==> src/rtl/serial_subtractor.sv <==
// Bit-serial WIDTH-bit subtractor: computes A - B - Bin one bit per clock, LSB first,
// and presents a registered difference and borrow-out with a one-cycle done pulse.
module serial_subtractor #(
    parameter int unsigned WIDTH = 4
) (
    input  logic             clk,
    input  logic             rst_n,
    input  logic             start,
    input  logic [WIDTH-1:0] A,
    input  logic [WIDTH-1:0] B,
    input  logic             Bin,
    output logic [WIDTH-1:0] Diff,
    output logic             Bout,
    output logic             busy,
    output logic             done
);

    localparam int unsigned CNT_W = $clog2(WIDTH + 1);

    localparam logic [1:0] IDLE  = 2'd0;
    localparam logic [1:0] SHIFT = 2'd1;
    localparam logic [1:0] DONE  = 2'd2;

    logic [1:0]       state_q, state_d;
    logic [CNT_W-1:0] cnt_q, cnt_d;
    logic [WIDTH-1:0] a_q, a_d;
    logic [WIDTH-1:0] b_q, b_d;
    logic [WIDTH-1:0] res_q, res_d;
    logic             br_q, br_d;
    logic [WIDTH-1:0] diff_d;
    logic             bout_d;
    logic             busy_d;
    logic             done_d;

    // One-bit full-subtractor slice on the current LSBs of the operand shifters
    logic             d_bit;
    logic             br_nx;
    logic [WIDTH-1:0] res_shift;

    assign d_bit     = a_q[0] ^ b_q[0] ^ br_q;
    assign br_nx     = (~a_q[0] & b_q[0]) | (~(a_q[0] ^ b_q[0]) & br_q);
    assign res_shift = {d_bit, res_q[WIDTH-1:1]};

    // State register
    always_ff @(posedge clk or negedge rst_n) begin
        if (!rst_n) begin
            state_q <= IDLE;
        end else begin
            state_q <= state_d;
        end
    end

    // Datapath and output registers
    always_ff @(posedge clk or negedge rst_n) begin
        if (!rst_n) begin
            cnt_q <= '0;
            a_q   <= '0;
            b_q   <= '0;
            res_q <= '0;
            br_q  <= 1'b0;
            Diff  <= '0;
            Bout  <= 1'b0;
            busy  <= 1'b0;
            done  <= 1'b0;
        end else begin
            cnt_q <= cnt_d;
            a_q   <= a_d;
            b_q   <= b_d;
            res_q <= res_d;
            br_q  <= br_d;
            Diff  <= diff_d;
            Bout  <= bout_d;
            busy  <= busy_d;
            done  <= done_d;
        end
    end

    // Next-state and next-register logic
    always_comb begin
        state_d = state_q;
        cnt_d   = cnt_q;
        a_d     = a_q;
        b_d     = b_q;
        res_d   = res_q;
        br_d    = br_q;
        diff_d  = Diff;
        bout_d  = Bout;
        busy_d  = busy;
        done_d  = 1'b0;

        case (state_q)
            IDLE: begin
                if (start) begin
                    a_d     = A;
                    b_d     = B;
                    br_d    = Bin;
                    res_d   = '0;
                    cnt_d   = '0;
                    busy_d  = 1'b1;
                    state_d = SHIFT;
                end
            end
            SHIFT: begin
                a_d   = a_q >> 1;
                b_d   = b_q >> 1;
                br_d  = br_nx;
                res_d = res_shift;
                cnt_d = cnt_q + CNT_W'(1);
                // Last bit: publish the full result straight from the shifter input
                if (cnt_q == CNT_W'(WIDTH - 1)) begin
                    diff_d  = res_shift;
                    bout_d  = br_nx;
                    busy_d  = 1'b0;
                    done_d  = 1'b1;
                    state_d = DONE;
                end
            end
            DONE: begin
                state_d = IDLE;
            end
            default: begin
                state_d = IDLE;
                busy_d  = 1'b0;
            end
        endcase
    end

endmodule
==> config.mk <==
export PLATFORM = ihp-sg13g2
export DESIGN_NAME = serial_subtractor
export DESIGN_NICKNAME = d
export VERILOG_FILES = /design/src/rtl/serial_subtractor.sv
export SDC_FILE = /design/constraint.sdc
export NUM_CORES = 1
export LEC_CHECK = 0
export BUFFER_PORTS_ARGS = -buffer_cell sg13g2_buf_2
export CAP_MARGIN = 15
export CORE_MARGIN = 25
export CORE_UTILIZATION = 40
export CTS_CLUSTER_SIZE = 7
export DETAILED_ROUTE_END_ITERATION = 6
export GPL_TIMING_DRIVEN = 1
export PLACE_DENSITY = 0.69
export SYNTH_ARGS = -nofsm -noshare
export SYNTH_HDL_FRONTEND = slang
export SYNTH_SLANG_ARGS = --single-unit
==> constraint.sdc <==
create_clock -name clk -period 1.1 [get_ports clk]
set_input_delay 0.055 -clock clk [delete_from_list [all_inputs] [get_ports clk]]
set_output_delay 0.055 -clock clk [all_outputs]
set_load 0.01 [all_outputs]
==> metrics.md, run 1 <==
| Metric | Value |
|---|---|
| Setup TNS | `0 ns` |
| Leak | `167.9 nW` |
| #FFs+latches synth | `24` |
| Vias in the first global route | `849` |
| Maximum VDD drop | `0.01237 V` |
| Max Cap Viol | `0` |
| Number of buffers created by CTS | `5` |
| Die footprint | `14460 sq um` |
| Reg2reg start | `state_q[1]$_DFFE_PN0P_` |
| Initial antenna violation count | `0` |
| Crit-path slowest cell | `dfrbpq_1` |
| Die width | `120.3 um` |
| Req. time, crit path | `1.16 ns` |
| Syn nets | `117` |
| Number of setup violations in the final report | `0` |
| Critical path's top delay family | `flip-flops` |
| Synth-to-Final Area Change | `13.14%` |
| Synth top cells by count | `dfrbpq_1 (24), o21ai_1 (21), a22oi_1 (14)` |
| CP Launch Type | `register` |
| Slew Viols, Final | `0` |
| Overall power | `2.955 mW` |
| Power per cell area | `1323 nW/um^2` |
| I/O pins | `19` |
| First-pass DRT Iterations | `4` |
| CP max stage delay | `0.23 ns` |
| Buf/Inv on CP | `1` |
| CTS sink count | `24` |
| Row cnt | `18` |
| Global route total overflow | `0` |
| Root buf cell | `buf_4` |
| Most common cell in the netlist | `dfrbpq_1` |
| Min Tclk post-route | `0.9709 ns` |
| Area contributors post-synth | `dfrbpq_1 (60%), o21ai_1 (9.7%), a22oi_1 (7.7%)` |
| Final Skew | `0.003157 ns` |
| Well Taps | `0` |
| Ys flop type | `dfrbpq_1` |
| Clock-pin slew on the worst setup and hold paths | `0.05 ns` |
| RD Place Congestion | `0.5068` |
| Post-layout nets | `146` |
| Register area share after synthesis | `0.5957` |
| Number of vias per cell | `6.523` |
| Library cells used by synthesis | `24` |
| Metal4 WL post-DR | `91 um` |
| Crit-path max FO | `7` |
| Pin count of the biggest net entering global routing | `9` |
| Worst hold start | `B[0]` |
| Initial DRC count | `72` |
| Worst-Margin Slew | `0.2347 ns` |
| Core Region | `4736 sq um` |
| Clock Latency Late Sink | `0.19 ns` |
| Share of cells above drive strength 1 | `0.2045` |
| Hold Vio Cnt, Final | `0` |
| Fin crit share | `0.8826` |
| DRT antenna net count | `0` |
| Worst slew margin | `0.9064` |
| TritonCTS clock tree | `done` |
| Fmax | `1030 MHz` |
| Total number of vias | `861` |
| CP Class | `register to register` |
| Unrepaired setup endpoints after global routing | `false` |
| Reg2reg path depth | `4` |
| IO buf count | `18` |
| Worst-path cell chain | `nor2b_1, buf_1, a22oi_1, o21ai_1` |
| Hold EP | `b_q[0]$_DFFE_PN0P_` |
| Crit path capture type | `register` |
| Post-CTS Setup Inserts | `0` |
| Area leader, netlist | `dfrbpq_1` |
| Drt wl/cell | `27.48 um` |
| Post-DP HPWL | `2.736 mm` |
| Die Ht | `120.3 um` |
| Max-fanout violation count | `0` |
| Global-route wire length before repair | `5.544 mm` |
| Placed Cells | `127` |
| Initial Util | `0.4169` |
| Hold_ws | `0.07376 ns` |
| WL Metal2 | `1.887 mm` |
| DRC viols | `0` |
| Drt total wl | `3.628 mm` |
| Longest Clk Path Bufs | `2` |
| Hold Path Cell Cnt | `3` |
| Worst R2R Setup Slack | `0.13 ns` |
| Cell Area, Synth | `1974 sq um` |
| Worst r2r dst | `a_q[3]$_DFFE_PN0P_` |
| Run status | `completed` |
| Total GRT Usage | `0.03626` |
| ANT cells | `0` |
| Synth top area share | `0.5957` |
| Worst Path Arrival | `1.03 ns` |
| Syn_area_per_cell | `18.80 sq um` |
| Cts hold-fix bufs | `0` |
| YS warnings | `1` |
| H-tree Lvls | `2` |
| Final std cells w/o fill | `132` |
| Metal3 wire length | `1.649 mm` |
| Hold Crit Class | `input pin to register` |
| Post-CTS resize count | `0` |
| Synth Instances | `105` |
[metal layers]
metal | GRT usage | part of all wire
Metal2 | 0.09376 | 0.52
Metal3 | 0.05581 | 0.45
Metal4 | 0 | 0.025
Metal5 | 0 | 0
[final cells by class]
class	instances	area, sq um
inverter	9	54.43
sequential	24	1176
timing repair buffer	26	221.4
clock buffer	5	72.58
fill	280	2502
multi-input combinational	68	709.4
[cells by family (layout without fill, tap and decap cells)]
group / Yosys count / after routing / synth area share
AOI/OAI and AO/OA: 41 / 41 / 0.2057
and+or+nand+nor: 20 / 20 / 0.09286
buffers and inverters: 13 / 40 / 0.04505
muxes: 5 / 5 / 0.04597
xor gates and xnor gates: 2 / 2 / 0.01471
DFF: 24 / 24 / 0.5957
[state kept, by name, summed over array words and instances (netlist names)]
name	count
done	1
br_q	1
Bout	1
cnt_q	3
state_q	2
busy	1
a_q	4
res_q	3
Diff	4
b_q	4
[placed cells by master, fill, tap and decap left out, types with 2 or more instances in the layout]
cell	n
or2_1	2
buf_4	5
nor2b_1	3
mux2_1	5
o21ai_1	21
a21oi_1	4
inv_1	8
nor2_1	3
buf_2	18
buf_1	8
dfrbpq_1	24
nand2_1	4
a22oi_1	14
xnor2_1	2
[worst reg2reg max path: cells and delay by family, from the launching register on]
family	cells	stage delay, ns
AO/OA/AOI/OAI	2	0.23
flip-flops	1	0.23
AND/OR/NAND/NOR	1	0.18
buffers and inverters	1	0.21
[power breakdown]
part           internal, mW  switching (mW)
Sequential             1.67           0.176
Clock                 0.168           0.179
Combinational         0.369           0.394
Total                  2.21           0.749
[worst max-delay path by stage]
stage | startpoint | to | slack [ns] | cells past startpoint
after floorplan | cnt_q[0]$_DFFE_PN0P_ | Diff[3]$_DFFE_PN0P_ | 0.25 | 4
after global placement | cnt_q[0]$_DFFE_PN0P_ | Diff[3]$_DFFE_PN0P_ | 0.21 | 4
after detailed placement | state_q[1]$_DFFE_PN0P_ | a_q[3]$_DFFE_PN0P_ | 0.16 | 4
after CTS | state_q[1]$_DFFE_PN0P_ | a_q[3]$_DFFE_PN0P_ | 0.14 | 4
after global routing | state_q[1]$_DFFE_PN0P_ | b_q[2]$_DFFE_PN0P_ | 0.06 | 4
final | state_q[1]$_DFFE_PN0P_ | a_q[3]$_DFFE_PN0P_ | 0.13 | 4
[stage by stage]
step,instance area [sq um],setup WS (ns),util
after floorplan,1974,0.2547,-
after global placement,2161,0.2097,0.4563
after detailed placement,2161,0.1630,0.4563
after CTS,2234,0.1448,0.4716
after global routing,2234,0.06041,0.4716
final,2234,0.1291,0.4716
No activity file was read; power rests on OpenSTA's default activity.
==> run 2: changes to the inputs <==
- GPL_TIMING_DRIVEN: 1 -> 0
- SKIP_LAST_GASP: not set -> 1
==> run 2 against run 1 <==
Compared with the run above:
- critical path depth increased by 1
- clock power is 2% higher
- final area grew 2.8%
- non-clock buffer count up 6
- global-route usage grew 0.19 points
- sequential power about the same
- hold slack worse by 0.0051 ns
- register-to-register slack worse by 0.06 ns
- largest cell class unchanged
- largest power group unchanged
- highest routed layer unchanged
==> metrics.md, run 2 (synthesis gave the netlist of run 1 again) <==
| Metric | Value |
|---|---|
| Req. time, crit path | `1.17 ns (about the same)` |
| CP Launch Type | `register` |
| Hold_ws | `0.06863 ns (-0.005123 ns)` |
| Worst-path cell chain | `nand3b_1, nand2b_2, buf_4, inv_4, mux2_1` |
| Number of vias per cell | `6.275 (-3.8%)` |
| DRT antenna net count | `0 (unchanged)` |
| Synth-to-Final Area Change | `16.27%` |
| Fmax | `970.5 MHz (-5.8%)` |
| Hold Vio Cnt, Final | `0 (unchanged)` |
| H-tree Lvls | `2 (unchanged)` |
| Setup TNS | `0 ns (unchanged)` |
| Clk pwr share | `0.117 (about the same)` |
| Worst slew margin | `0.8864 (-0.01995)` |
| Place WS | `0.02709 ns (-0.1359 ns)` |
| Post-DP HPWL | `2.757 mm (+0.76%)` |
| Slew Viols, Final | `0 (unchanged)` |
| Worst r2r dst | `Diff[2]$_DFFE_PN0P_` |
| DRC viols | `0 (unchanged)` |
| Fin crit share | `0.9367 (+0.05410)` |
| Total GRT Usage | `0.03820 (+0.001935)` |
| Worst-Margin Slew | `0.2848 ns (+0.05003 ns)` |
| Critical path's top delay family | `simple AND/OR/NAND/NOR gates` |
| Max Cap Viol | `0 (unchanged)` |
| Hold Path Cell Cnt | `3 (unchanged)` |
| Final Worst Setup Slack | `0.06962 ns (-0.05951 ns)` |
| Sequential fraction of design power | `0.608 (-0.016)` |
| Root buf cell | `buf_4` |
| Sw Share | `0.2541 (+0.0004300)` |
| Most frequent cells in the layout | `dfrbpq_1 (24), buf_2 (24), o21ai_1 (21)` |
| First-pass DRT Iterations | `4 (unchanged)` |
| Die footprint | `14460 sq um (unchanged)` |
| Clock Latency Late Sink | `0.19 ns (about the same)` |
| Max-fanout violation count | `0 (unchanged)` |
| Switching pwr | `0.7627 mW (+1.8%)` |
| Internal power | `2.239 mW (+1.5%)` |
| Largest regs | `Diff x4, a_q x4, b_q x4` |
| Leak | `163.2 nW (-2.7%)` |
| Filler cell count | `283 (+1.1%)` |
| Multi-input gate area | `709.4 sq um (unchanged)` |
| Vias in the first global route | `949 (+12%)` |
| Die Ht | `120.3 um (unchanged)` |
| Worst Path Arrival | `1.10 ns (+0.07 ns)` |
| Reg2reg path depth | `5 (+1)` |
| Drt wl/cell | `26.57 um (-3.3%)` |
| Share of cells above drive strength 1 | `0.2464 (+0.04183)` |
| Hold EP | `a_q[0]$_DFFE_PN0P_` |
| Buf/Inv on CP | `2 (+1)` |
| Die width | `120.3 um (unchanged)` |
| Initial antenna violation count | `0 (unchanged)` |
| Min Tclk post-route | `1.030 ns (+0.05951 ns)` |
| Unrepaired setup endpoints after global routing | `false` |
| Crit-path slowest cell | `dfrbpq_1` |
| Number of buffers created by CTS | `5 (unchanged)` |
| Combinational power share | `0.274 (+0.015)` |
| CP Class | `register to register` |
| Worst R2R Setup Slack | `0.07 ns (-0.06 ns)` |
| Well Taps | `0 (unchanged)` |
| RD Place Congestion | `0.5020 (-0.95%)` |
| Power per cell area | `1308 nW/um^2 (-1.1%)` |
| ANT cells | `0 (unchanged)` |
| Initial Util | `0.4169 (unchanged)` |
| Crit path capture type | `register` |
| IO buf count | `18 (unchanged)` |
| CTS sink count | `24 (unchanged)` |
| Number of setup violations in the final report | `0 (unchanged)` |
| Global route total overflow | `0 (unchanged)` |
| Final Skew | `0.005002 ns (+0.001845 ns)` |
| Global-route wire length before repair | `5.904 mm (+6.5%)` |
| Pin count of the biggest net entering global routing | `9 (unchanged)` |
| Worst hold start | `A[0]` |
| Maximum VDD drop | `0.003851 V (-69%)` |
| Row cnt | `18 (unchanged)` |
| Reg2reg start | `cnt_q[0]$_DFFE_PN0P_` |
| Overall power | `3.002 mW (+1.6%)` |
| Reg area | `1176 sq um (unchanged)` |
| Total number of vias | `866 (+0.58%)` |
| CP max stage delay | `0.24 ns (about the same)` |
| Core Region | `4736 sq um (unchanged)` |
| Clock-pin slew on the worst setup and hold paths | `0.05 ns (about the same)` |
| Post-layout nets | `152 (+4.1%)` |
| Crit-path max FO | `6 (-1)` |
| Initial DRC count | `72 (unchanged)` |
| Drt total wl | `3.666 mm (+1.0%)` |
| I/O pins | `19 (unchanged)` |
| Hold Crit Class | `input pin to register` |
| Longest Clk Path Bufs | `2 (unchanged)` |
| Run status | `completed` |
| TritonCTS clock tree | `done` |
==> run 2: worst max-delay path by stage <==
stage	slack [ns]	cells past startpoint	to	startpoint
after floorplan	0.25	4	Diff[3]$_DFFE_PN0P_	cnt_q[0]$_DFFE_PN0P_
after global placement	0.15	4	Diff[3]$_DFFE_PN0P_	cnt_q[0]$_DFFE_PN0P_
after detailed placement	0.03	7	a_q[2]$_DFFE_PN0P_	state_q[1]$_DFFE_PN0P_
after CTS	0.004	7	a_q[2]$_DFFE_PN0P_	state_q[1]$_DFFE_PN0P_
after global routing	0.004	5	Diff[2]$_DFFE_PN0P_	cnt_q[0]$_DFFE_PN0P_
final	0.07	5	Diff[2]$_DFFE_PN0P_	cnt_q[0]$_DFFE_PN0P_
==> run 2: per-layer routing <==
layer | up-vias | wire length [um] | part of all wire | GRT usage
Metal1 | 462 | - | - | -
Metal2 | 398 | 1923 | 0.52 | 0.09574
Metal3 | 6 | 1696 | 0.46 | 0.06109
Metal4 | 0 | 47 | 0.013 | 0
Metal5 | - | 0 | 0 | 0
==> run 2: timing repair <==
| item | 4_1_cts | 5_1_grt |
|---|---|---|
| gates resized for setup | 0 | 3 |
| setup buffers | 0 | 1 |
| endpoints found under the setup margin | 0 | 11 |
| hold buffers | 0 | 0 |
==> run 2: cell type report <==
| class | count | share of cell area |
|---|---|---|
| Buffer | 4 | 0.01502 |
| Clock buffer | 5 | 0.03162 |
| Inverter | 9 | 0.02372 |
| Timing Repair Buffer | 28 | 0.1083 |
| Sequential cell | 24 | 0.5123 |
| Multi-Input combinational cell | 68 | 0.3091 |
==> run 2: stage by stage <==
stage	area, sq um	utilization	cells
floorplan	1974	-	105
global placement	2137	0.4513	123
detailed placement	2203	0.4651	132
CTS	2275	0.4805	137
global route	2295	0.4847	138
finish	2295	0.4847	138
==> run 2: tightest hold or removal path, cell delays in order <==
cell	delay (ns)
buf_2	0.06
a22oi_1	0.06
o21ai_1	0.05
==> run 2: power by group through the flow <==
stage	registers [mW]	logic, mW	clock network [mW]
after floorplan	1.83	0.529	0
after global placement	1.83	0.750	0
after detailed placement	1.84	0.810	0
after CTS	1.83	0.813	0.357
after global routing	1.86	0.937	0.384
final	1.83	0.823	0.353
==> run 3: changes to the inputs <==
- CORE_MARGIN: 25 -> 30
- CTS_BUF_LIST: not set -> sg13g2_buf_8
- PLACE_DENSITY: 0.69 -> 0.73
==> run 3 against run 2 <==
Compared with the run above:
- maximum frequency up 1.1%
- count of clock-buffer cells in the layout did not move
- hold slack better by 0.053 ns
- combinational power down 2%
- critical path depth rose by 1
- final area increased by 1.3%
- die area is 17% higher
- routed wire length grew 1.7%
- sequential share of layout area is 0.64 points lower
- via count increased by 0.81%
==> metrics.md, run 3 (synthesis gave the netlist of run 1 again) <==
| Metric | Value |
|---|---|
| Run status | `completed` |
| Worst slew margin | `0.8960 (+0.009554)` |
| Root buf cell | `buf_8` |
| RD Place Congestion | `0.4830 (-3.8%)` |
| Sequential fraction of design power | `0.577 (-0.031)` |
| Initial antenna violation count | `0 (unchanged)` |
| Leak | `163.4 nW (+0.13%)` |
| Die width | `130.3 um (+8.3%)` |
| Worst-Margin Slew | `0.2608 ns (-0.02396 ns)` |
| Min Tclk post-route | `1.019 ns (-0.01112 ns)` |
| Setup TNS | `0 ns (unchanged)` |
| Pin count of the biggest net entering global routing | `9 (unchanged)` |
| IO buf count | `18 (unchanged)` |
| Critical path capture point | `a_q[2]$_DFFE_PN0P_` |
| Die footprint | `16970 sq um (+17%)` |
| Drt wl/cell | `27.21 um (+2.4%)` |
| Max Cap Viol | `0 (unchanged)` |
| CTS sink count | `24 (unchanged)` |
| Fmax | `981.1 MHz (+1.1%)` |
| Die Ht | `130.3 um (+8.3%)` |
| Number of setup violations in the final report | `0 (unchanged)` |
| Number of vias per cell | `6.372 (+1.5%)` |
| Sw Share | `0.2450 (-0.009007)` |
| H-tree Lvls | `2 (unchanged)` |
| Crit-path max FO | `8 (+2)` |
| Hold Crit Class | `input pin to register` |
| CP Launch Point | `state_q[1]$_DFFE_PN0P_` |
| I/O pins | `19 (unchanged)` |
| Core Region | `4736 sq um (unchanged)` |
| Final std cells w/o fill | `137 (-0.72%)` |
| Unrepaired setup endpoints after global routing | `false` |
| Total number of vias | `873 (+0.81%)` |
| Clock Latency Late Sink | `0.14 ns (-0.05 ns)` |
| Power per cell area | `1368 nW/um^2 (+4.6%)` |
| Initial DRC count | `44 (-39%)` |
| Initial Util | `0.4169 (unchanged)` |
| TritonCTS clock tree | `done` |
| Clock-pin slew on the worst setup and hold paths | `0.03 ns (-0.02 ns)` |
| Slew Viols, Final | `0 (unchanged)` |
| Row cnt | `18 (unchanged)` |
| Global route total overflow | `0 (unchanged)` |
| Crit path capture type | `register` |
| Internal power | `2.400 mW (+7.2%)` |
| Global-route wire length before repair | `5.860 mm (-0.75%)` |
| Total GRT Usage | `0.03136 (-0.006835)` |
| Combinational power share | `0.254 (-0.020)` |
| ANT cells | `0 (unchanged)` |
| CP Launch Type | `register` |
| Drt total wl | `3.728 mm (+1.7%)` |
| Clk pwr share | `0.168 (+0.051)` |
| Most frequent cells in the layout | `dfrbpq_1 (24), buf_2 (23), o21ai_1 (21)` |
| DRT antenna net count | `0 (unchanged)` |
| Worst Path Arrival | `1.03 ns (-0.07 ns)` |
| Synth-to-Final Area Change | `17.74%` |
| Vias in the first global route | `910 (-4.1%)` |
| DRC viols | `0 (unchanged)` |
| Final Skew | `0.003570 ns (-0.001433 ns)` |
| Longest Clk Path Bufs | `2 (unchanged)` |
| Share of cells above drive strength 1 | `0.2336 (-0.01280)` |
| Worst R2R Setup Slack | `0.08 ns (about the same)` |
| Placed Cells | `132 (unchanged)` |
| Worst r2r dst | `a_q[2]$_DFFE_PN0P_` |
| Well Taps | `0 (unchanged)` |
| Number of buffers created by CTS | `5 (unchanged)` |
| Largest regs | `Diff x4, a_q x4, b_q x4` |
| Maximum VDD drop | `0.008220 V (+110%)` |
| Post-DP HPWL | `2.938 mm (+6.6%)` |
| Fin crit share | `0.9266 (-0.01010)` |
| CP Class | `register to register` |
| Hold Vio Cnt, Final | `0 (unchanged)` |
| Reg2reg start | `state_q[1]$_DFFE_PN0P_` |
| First-pass DRT Iterations | `4 (unchanged)` |
| Leading cell type in the layout, fill and taps excluded | `dfrbpq_1` |
| Max-fanout violation count | `0 (unchanged)` |
| Switching pwr | `0.7792 mW (+2.2%)` |
| Reg2reg path depth | `6 (+1)` |
| Post-layout nets | `151 (-0.66%)` |
| Req. time, crit path | `1.11 ns (-0.06 ns)` |
## run 3: cell count changes in the layout (fill, tap and decap cells not counted), sizes merged
cell  change
buf       -1
## run 3: worst max-delay path, stage by stage (launching register included)
cell	delay, ns
dfrbpq_1	0.20
buf_2	0.09
buf_2	0.11
buf_1	0.12
buf_1	0.19
a22oi_1	0.13
o21ai_1	0.05
## run 3: worst min-delay path by stage
stage / from / end / slack [ns] / cells past startpoint
after CTS: B[1] / b_q[1]$_DFFE_PN0P_ / 0.11 / 3
after floorplan: rst_n / Bout$_DFFE_PN0P_ / 0.15 / 0
after detailed placement: B[0] / b_q[0]$_DFFE_PN0P_ / 0.27 / 3
after global placement: B[1] / b_q[1]$_DFFE_PN0P_ / 0.26 / 3
final: Bin / br_q$_DFFE_PN0P_ / 0.12 / 3
after global routing: B[1] / b_q[1]$_DFFE_PN0P_ / 0.11 / 3
## run 3: power groups by stage
stage | registers [mW] | logic (mW) | clock network (mW)
after floorplan | 1.83 | 0.529 | 0
after global placement | 1.83 | 0.750 | 0
after detailed placement | 1.85 | 0.811 | 0
after CTS | 1.84 | 0.815 | 0.552
after global routing | 1.87 | 0.901 | 0.583
final | 1.84 | 0.808 | 0.535
## run 3: metal layers
layer / wire length (um) / GRT usage
Metal2: 1882 / 0.07085
Metal3: 1786 / 0.05603
Metal4: 59 / 0
Metal5: 0 / 0
## run 3: repair_timing
item                                    4_1_cts  5_1_grt
hold buffers                                  0        0
gates resized for setup                       0        2
endpoints found under the setup margin        0        9
setup buffers                                 0        0
## run 3: final cells by class
cell class	count	area, sq um
Sequential cell	24	1176
Timing Repair Buffer	27	232.2
Fill cell	282	2411
Inverter	9	54.43
Buffer	4	34.47
Clock buffer	5	117.9
Multi-Input combinational cell	68	709.4
## run 3: metrics by stage
stage | cell area (sq um) | utilization | setup WS (ns) | hold WS (ns) | power (mW)
final | 2324 | 0.4908 | 0.08074 | 0.1219 | 3.180
after global placement | 2137 | 0.4513 | 0.1410 | 0.2634 | 2.580
after global routing | 2324 | 0.4908 | 0.009455 | 0.1116 | 3.351
after CTS | 2321 | 0.4900 | 0.006418 | 0.1129 | 3.206
after detailed placement | 2203 | 0.4651 | 0.02150 | 0.2690 | 2.661
after floorplan | 1974 | - | 0.2547 | 0.1520 | 2.354
